===== src/rtl/imem_pkg.sv =====
package imem_pkg;

  localparam int unsigned IMEM_ADDR_W = 6;
  localparam int unsigned IMEM_DATA_W = 32;
  localparam int unsigned IMEM_DEPTH  = 64;

  typedef logic [IMEM_DATA_W-1:0] instr_t;
  typedef logic [IMEM_ADDR_W-1:0] imem_addr_t;

  localparam instr_t NOP = 32'h0000_0000;

  localparam instr_t IMEM_DEFAULT_PROG [0:IMEM_DEPTH-1] = '{
    0:       32'h2008_0005,
    1:       32'h2009_000A,
    2:       32'h0109_5020,
    3:       32'h0109_5822,
    4:       32'h0109_6024,
    5:       32'h0109_6825,
    6:       32'h0109_702A,
    7:       32'hAC0A_0000,
    8:       32'h0800_0000,
    default: NOP
  };

  localparam instr_t IMEM_FILE_PROG [0:IMEM_DEPTH-1] = '{
    0:       32'hDEAD_BEEF,
    63:      32'h1234_5678,
    default: NOP
  };

endpackage


===== src/rtl/instruction_rom.sv =====
// Combinational word-index to instruction lookup over the built-in program.
module instruction_rom
    import imem_pkg::*;
#(
    parameter int unsigned ADDR_W = IMEM_ADDR_W,
    parameter int unsigned DATA_W = IMEM_DATA_W
) (
    input  logic [ADDR_W-1:0] addr,
    output logic [DATA_W-1:0] word
);

    always_comb begin
        word = DATA_W'(IMEM_DEFAULT_PROG[addr]);
    end

endmodule


===== src/rtl/instruction_memory.sv =====
module instruction_memory
  import imem_pkg::*;
#(
  parameter int unsigned ADDR_W = IMEM_ADDR_W,
  parameter int unsigned DATA_W = IMEM_DATA_W
) (
  input  logic              clk,
  input  logic              rst_n,
  input  logic [ADDR_W-1:0] Addr,
  output logic [DATA_W-1:0] ReadData
);

  logic [DATA_W-1:0] word;
  logic [DATA_W-1:0] rdata_q = '0;

`ifdef IMEM_LOADFILE_EN
  logic [DATA_W-1:0] mem [0:(2**ADDR_W)-1];

  initial begin
    for (int unsigned i = 0; i < 2**ADDR_W; i++) begin
      mem[i] = DATA_W'(NOP);
    end
    for (int unsigned i = 0; i < 2**ADDR_W && i < IMEM_DEPTH; i++) begin
      mem[i] = DATA_W'(IMEM_FILE_PROG[i]);
    end
  end

  always_comb begin
    word = mem[Addr];
  end
`else
  instruction_rom #(
    .ADDR_W(ADDR_W),
    .DATA_W(DATA_W)
  ) u_rom (
    .addr(Addr),
    .word(word)
  );
`endif

  always_ff @(posedge clk) begin
    if (!rst_n) begin
      rdata_q <= '0;
    end else begin
      rdata_q <= word;
    end
  end

  assign ReadData = rdata_q;

endmodule


===== config.mk =====
export PLATFORM = ihp-sg13g2
export DESIGN_NAME = instruction_memory
export DESIGN_NICKNAME = d
export VERILOG_FILES = /design/src/rtl/imem_pkg.sv /design/src/rtl/instruction_rom.sv /design/src/rtl/instruction_memory.sv
export SDC_FILE = /design/constraint.sdc
export NUM_CORES = 1
export LEC_CHECK = 0
export BUFFER_PORTS_ARGS = -buffer_cell sg13g2_buf_1
export CAP_MARGIN = 30
export CORE_AREA = 35 35 98 101
export CTS_CLUSTER_SIZE = 6
export DETAILED_ROUTE_END_ITERATION = 12
export DIE_AREA = 0 0 133 136
export PLACE_DENSITY_LB_ADDON = 0.2
export SETUP_SLACK_MARGIN = 0.3
export SLEW_MARGIN = 20
export SYNTH_ARGS = -nofsm -noshare
export SYNTH_HDL_FRONTEND = slang
export SYNTH_SLANG_ARGS = --single-unit
export TNS_END_PERCENT = 20

===== constraint.sdc =====
create_clock -name clk -period 2.6 [get_ports clk]
set_clock_uncertainty 0.2 [all_clocks]
set_input_delay 0.78 -clock clk [delete_from_list [all_inputs] [get_ports clk]]
set_output_delay 0.78 -clock clk [all_outputs]
set_load 0.005 [all_outputs]

==> results, run 1 <==
- Summed over all layers, the global routing overflow is 0.
- The number of antenna diodes is 0.
- From bottom edge to top edge, the die measures 136 um.
- Sequential cells account for 75.9% of the total power.
- After detailed routing, the average wire length per cell comes to between 20 and 30 um.
- In this run the deepest clock path goes through 2 buffers.
- The share of final-layout standard cells stronger than drive strength 1 is 6.67%.
- The cell area after synthesis is 1170 um^2.
- The post-detailed-route count of antenna-violating nets is 0.
- The signed area change from the synthesized netlist to the final layout is 19.5%.
- The largest driver fanout on the critical path is 8.
- The setup TNS after final layout is 0 ps.
- The hold buffer count at CTS is 0.
- The count of instances resized after the clock tree is built is 0.
- Summing all flip-flop and latch instances after layout gives 637 um^2.
- The average instance area after synthesis is 16.7 um^2.
- For this run, the total global-route usage over all layers was measured as 2.03%.
- In this run switching power makes up 15.3% of total power.
- In the layout the commonest cells are 28 x buf_1, 15 x tielo, 13 x dfrbpq_1, 13 x tiehi, 5 x nor3_1.
- Of the total power, combinational logic draws 6.9%.
- Leaving out fill and tap cells, the most frequent cell in the layout is buf_1.
- The placement row count is 16.
- After detailed routing, the number of vias per cell comes to 4.10.
- The run finished with clean final reports.
- The number of max-cap violations is 0.
- The register with the most flip-flops in the layout has 13 of them.
- TritonCTS created 3 clock buffers.
- Counting I/O delays and the setup requirement, the final critical path takes between 1500 and 2000 ps.
- The clock net in this run drives a total of 13 sinks.
- The detailed-placement wirelength estimate is 2480 um.
- Setup repair after global routing left no endpoint under its margin.
- The finished layout holds 105 standard cells, fillers aside.
- The highest-delay cell along the critical path is nand3_1.
- The TritonCTS clock tree is built.
- The final weighted congestion in routability-driven placement is around 0.53.
- STA puts the critical path data required time at approximately 2500 ps.
- The area of the multi-input gates is 296 um^2.
- The die covers approximately 18000 um^2.
- STA classifies the critical path startpoint as a primary input.
- After layout, the design draws a total of between 300 and 400 uW.
- The portion of the clock cycle consumed by the worst path in the final layout is 64.3%.
- The filler cells instantiated in the layout total 260.
- The starting DRC count in detailed routing is 19.
- The number of synthesis warnings is 1.
- The number of max-slew violations in the final report is 0.
- The number of max-fanout violations in the final report is 0.
- The total detailed-routing wirelength is 2680 um.
- The areal power density over the cells is 256 nW/um^2.
- The worst setup path is of the primary input to flop kind.
- OpenSTA, run right after detailed placement, puts the worst setup slack at about 720 ps.
- By area the synthesized netlist is led by dfrbpq_1 54%, buf_1 12%, buf_4 5.0%.
- The slew of the pin with the lowest slew margin is 314 ps.
- The number of nets in the layout is ~110.
- The worst hold margin is 560 ps.
- The count of buffers added on input and output ports is 24.
- Synthesis produced 70 cells.
- The cell that appears most often on the critical path is buf_1.
- The tree is rooted in a buf_2.
- Traced cell by cell, the critical path runs through buf_1 > nor2_2 > nand3_1 > buf_1 > inv_8 > and3_1.
- The number of buffers and inverters on the critical path is 3.
- The maximum level of the CTS H-tree is 1.
- The number of placed I/O pins is 40.
- The internal portion of total power is approximately 300 uW.
- After routing the design area is between 1000 and 1500 um^2.
- The number of post-CTS setup repair buffers is 0.
- The hold violation count in the final report is 0.
- Once placement finished, the instance area stood at ~1400 um^2.
- Counting flops and latches in the post-synthesis netlist gives 13.
- Synthesis instantiated 19 different standard cells from the library.
- The reported net switching power is 54.7 uW.
- The core outline area is approximately 3800 um^2.
- The worst-case IR drop observed on VDD is 1.81 mV.
- Sequential cells were found to cover around 54% of the synthesized design area.
- The die is 133 um wide.
- The placed cell count is 101.
- The initial standard-cell utilization of the core is slightly above 30%.
- Of all cell types, the one taking the most synthesized area is dfrbpq_1.
- Once routing completed, OpenROAD measured the worst setup slack at 928 ps.
- Measured against its own limit, the worst slew margin works out to between 80 and 90%.
- The number of global-route vias before repair is a little under 500.
- The number of well taps is 0.
- The clock transition at the registers of the reported paths is 70 ps.
- Data on the critical path arrives at its endpoint at 1530 ps.
- The number of antenna violations at the first check in global routing was 0.
- The routed layout has 430 vias.
- The path class of the lowest-slack min-delay path is primary input to flop.
- The worst stage delay on the critical path is between 200 and 300 ps.
- The clock network is responsible for 17.3% of the overall power.
- For this run, the top clock speed supported by timing is 598 MHz.
- In this run the biggest area consumer among cell types represents 54.3% of the synthesized area.
- Broken down by cell family, the worst path's largest delay share belongs to simple AND/OR/NAND/NOR gates.
- The first-pass GRT wire length is 3630 um.
- STA classifies the critical path endpoint as a flop.
- For this run, design rule violations remaining after detail routing come to 0.
- Once layout is complete, the utilization of the core stands at between 30% and 40%.
- Setup violations remaining at the end of the flow were counted as 0.
- The first detailed-routing pass took 4 iterations.
- The total leakage power is 151 nW.
- Entering global routing, the biggest net connects 9 pins.
-- metal layers --
metal	vias up	routed length (um)	global-route usage [%]
Metal4	0	15	0
Metal1	254	-	-
Metal2	172	1040	3.63
Metal5	-	0	0
Metal3	4	1630	4.38
-- synth_stat cells (all sizes together) --
library cell and instances:
a21oi 2, and3 4, buf 23, dfrbpq 13, inv 3, nand2 4, nand3 1, nand3b 2
nand4 1, nor2 5, nor2b 3, nor3 5, nor4 1, tiehi 1, tielo 1, xor2 1
-- power by group through the flow --
stage	Sequential, mW	Clock, mW	Combinational (mW)
global placement	0.277	0	0.0223
CTS	0.271	0.0650	0.0228
detailed placement	0.277	0	0.0228
global route	0.271	0.0716	0.0287
floorplan	0.277	0	0.0215
finish	0.272	0.0619	0.0246
-- logic make-up after synthesis --
logic type | after synthesis | share of synthesized area, %
flip-flops | 13 | 54.3
AND/OR/NAND/NOR | 26 | 22.4
buffers and inverters | 26 | 19.2
AO/OA/AOI/OAI | 2 | 1.55
other | 2 | 1.24
XOR/XNOR | 1 | 1.24
-- layout make-up --
cell class                      count  share of cell area (%)
Clock buffer                        3                    1.94
Timing Repair Buffer               28                    14.5
Sequential cell                    13                    45.5
Multi-Input combinational cell     29                    21.1
Tie cell                           28                    14.5
Clock inverter                      1                   0.389
Inverter                            3                    2.07
-- final timing paths --
| path | end | cells past startpoint | slack, ps | start |
|---|---|---|---|---|
| setup / recovery | ReadData[12] | 6 | 930 | Addr[4] |
| hold / removal | ReadData[27] | 3 | 560 | rst_n |
Power figures use the tool's default switching activity.
==> inputs of run 2 (changes only) <==
clock period = 1.4 ns   (was 2.6 ns; I/O delays follow)
==> run 2 against run 1 <==
Effect of this change: non-clock buffer count grew 2; sequential power grew 86%; global-route usage is essentially flat; core utilization grew 0.52 points; largest power group unchanged; first-iteration DRC count shrank 79%; critical path depth shrank 5; highest routed layer is now Metal3; wire length grew 0.22%; count of clock-buffer cells in the layout is the same; via count grew 5.6%; worst hold slack lost 360 ps; final cell count grew 1.9%; largest cell class unchanged.
==> results, run 2 (synthesized netlist as in run 1, its figures left out) <==
- The count of clock tree sinks was 13 (unchanged).
- The final worst setup slack is 318 ps (was 928 ps).
- The critical hold path startpoint is rst_n (unchanged).
- The TritonCTS clock tree was built (unchanged).
- The number of max-cap violations is 0 (unchanged).
- The Metal4 global-route usage was 0% (unchanged).
- The starting DRC count in detailed routing is 4 (was 19).
- The arrival time of data at the critical path endpoint came to 460 ps (was 1530 ps).
- The final weighted congestion in routability-driven placement is 0.528 (was 0.533).
- The total CTS buffers is 3 (unchanged).
- The highest-delay cell along the critical path is dfrbpq_2 (was nand3_1).
- The worst min-delay path endpoint is ReadData[27] (unchanged).
- The total detailed-routing wirelength is 2690 um (was 2680 um).
- The number of max-fanout violations in the final report is 0 (unchanged).
- The number of flip-flops under the largest register name came to 13 (unchanged).
- The share of final-layout standard cells stronger than drive strength 1 is 9.35% (was 6.67%).
- The endpoint kind of the worst setup timing path is an output pin (was flop).
- The required time of the worst setup path was 780 ps (was 2460 ps).
- The hold violation count in the final report came to 0 (unchanged).
- The number of placed I/O pins is 40 (unchanged).
- The clock transition at the registers of the reported paths is 70 ps (about the same).
- The global routing usage summed across all routing layers is 2.08% (was 2.03%).
- The maximum clock frequency is 925 MHz.
- The buffers plus inverters on the worst setup path is 1 (was 3).
- Cell chain of the critical path: buf_1 (was buf_1 > nor2_2 > nand3_1 > buf_1 > inv_8 > and3_1).
- The setup TNS after final layout is 0 ps (unchanged).
- The signed area change from the synthesized netlist to the final layout came to 21.2% (was 19.5%).
- The die outline width is 133 um (unchanged).
- The setup slack after placement is 131 ps (was 721 ps).
- The number of global-route vias before repair came to 494 (was 481).
- The peak-usage layer in the global routing report is Metal3 (unchanged).
- The hold buffer count at CTS is 0 (unchanged).
- The Metal3 track demand over resource is 4.40% (was 4.38%).
- The depth of the worst hold-timing path is 3 (unchanged).
- The placement row count came to 16 (unchanged).
- The number of max-slew violations in the final report was 0 (unchanged).
- The count of buffers inserted at the top-level ports is 24 (unchanged).
- The core outline area is 3800 um^2 (unchanged).
- The maximum level of the CTS H-tree is 1 (unchanged).
- The number of antenna diodes was 0 (unchanged).
- The per-cell routed wire length is 25.1 um (was 25.5 um).
- The initial standard-cell utilization of the core came to 30.8% (unchanged).
- The number of nets in the layout was 116 (was 114).
- The largest net degree at the start of global routing was 9 (unchanged).
- The worst hold margin is 199 ps (was 560 ps).
- The number of well taps is 0 (unchanged).
- The fill cell total of the finished layout is 258 (was 260).
- Status: finished, final reports clean (unchanged).
- The worst stage delay on the critical path is 200 ps (was 280 ps).
- The peak supply drop was 1.97 mV (was 1.81 mV).
- The total die area is 18100 um^2 (unchanged).
- Most frequent cells in the layout: 28 x buf_1, 15 x tielo, 13 x tiehi (was 28 x buf_1, 15 x tielo, 13 x dfrbpq_1, 13 x tiehi, 5 x nor3_1).
- The slew of the pin with the lowest slew margin is 156 ps (was 314 ps).
- The clock root buffer is buf_2 (unchanged).
- The worst-case clock buffer depth is 2 (unchanged).
- The final global-route overflow total is 0 (unchanged).
- The portion of the clock cycle consumed by the worst path in the final layout is 77.3%.
- The number of antenna violations at the first check in global routing is 0 (unchanged).
- The DRC violation count after routing is 0 (unchanged).
- The leading cell type in the layout, fill and taps excluded is buf_1 (unchanged).
- The areal power density over the cells is 470 nW/um^2 (was 256 nW/um^2).
- The height of the die is 136 um (unchanged).
- The cell family with the largest share of critical-path delay is flip-flops (was simple AND/OR/NAND/NOR gates).
- The headroom to the max-slew limit is 93.8% (was 87.5%).
- The Metal2 global-route usage came to 3.80% (was 3.63%).
- The first-pass GRT wire length is 3690 um (was 3630 um).
- The count of vias placed by the detailed router is 454 (was 430).
- The clock period could shrink to 1080 ps.
- The total leakage power came to 150 nW (was 151 nW).
- The path class of the lowest-slack min-delay path is primary input to flop (unchanged).
- The detailed-placement wirelength estimate came to 2440 um (was 2480 um).
- The type of the worst setup path is flop to output pin (was primary input to flop).
- The number of optimization iterations in the first detailed-route pass is 2 (was 4).
- The sort of element at the start of the critical path is a flop (was primary input).
- The post-detailed-route count of antenna-violating nets is 0 (unchanged).
- The number of vias per cell after detailed routing is 4.24 (was 4.10).
- The number of endpoints failing setup at the final stage is 0 (unchanged).
- Setup repair after global routing missed its margin: true (was false).
- The largest driver fanout on the critical path is 3 (was 8).
==> run 2: cell count changes in the layout (fill, tap and decap cells not counted), sizes merged <==
cell | previous run | this run
buf | 31 | 33
==> run 2: per-layer routing <==
metal	wire length (um)	up-vias
Metal1	-	260
Metal2	1090	194
Metal3	1600	0
Metal4	0	0
Metal5	0	-
==> run 2: layout make-up <==
type | count | area [um^2] | area share, %
multi-input combinational | 29 | 296 | 20.8
clock buffer | 3 | 27.2 | 1.92
clock inverter | 1 | 5.44 | 0.383
inverter | 3 | 29.0 | 2.04
tie | 28 | 203 | 14.3
timing repair buffer | 30 | 221 | 15.6
sequential | 13 | 639 | 45.0
==> run 2: through the flow <==
step	utilization [%]	total power [mW]	std cells	area, um^2
4_1_cts	37.3	0.670	107	1420
6_report	37.4	0.668	107	1420
3_5_place_dp	36.4	0.558	103	1380
2_1_floorplan	-	0.555	96	1360
5_1_grt	37.4	0.691	107	1420
3_3_place_gp	36.4	0.557	103	1380
==> run 2: report_power, final <==
| part | internal [mW] | total (mW) | switching [mW] |
|---|---|---|---|
| logic | 0.0153 | 0.0465 | 0.0312 |
| clock network | 0.0451 | 0.116 | 0.0710 |
| registers | 0.504 | 0.505 | 0.000702 |
==> run 2: timing repair <==
item | CTS | global route
setup endpoints to repair | 3 | 16
setup buffers | 0 | 0
resized for setup | 0 | 2
pin swaps | 0 | 0
==> run 2: worst max-delay path by stage <==
stage | from | to | slack [ps] | depth (start not counted)
4_1_cts | ReadData[24] | ReadData[14] | 300 | 1
6_report | ReadData[24] | ReadData[24] | 320 | 1
3_5_place_dp | Addr[4] | ReadData[16] | 130 | 5
5_1_grt | ReadData[24] | ReadData[24] | 280 | 1
3_3_place_gp | Addr[4] | ReadData[16] | 150 | 5
2_1_floorplan | Addr[4] | ReadData[12] | 310 | 5
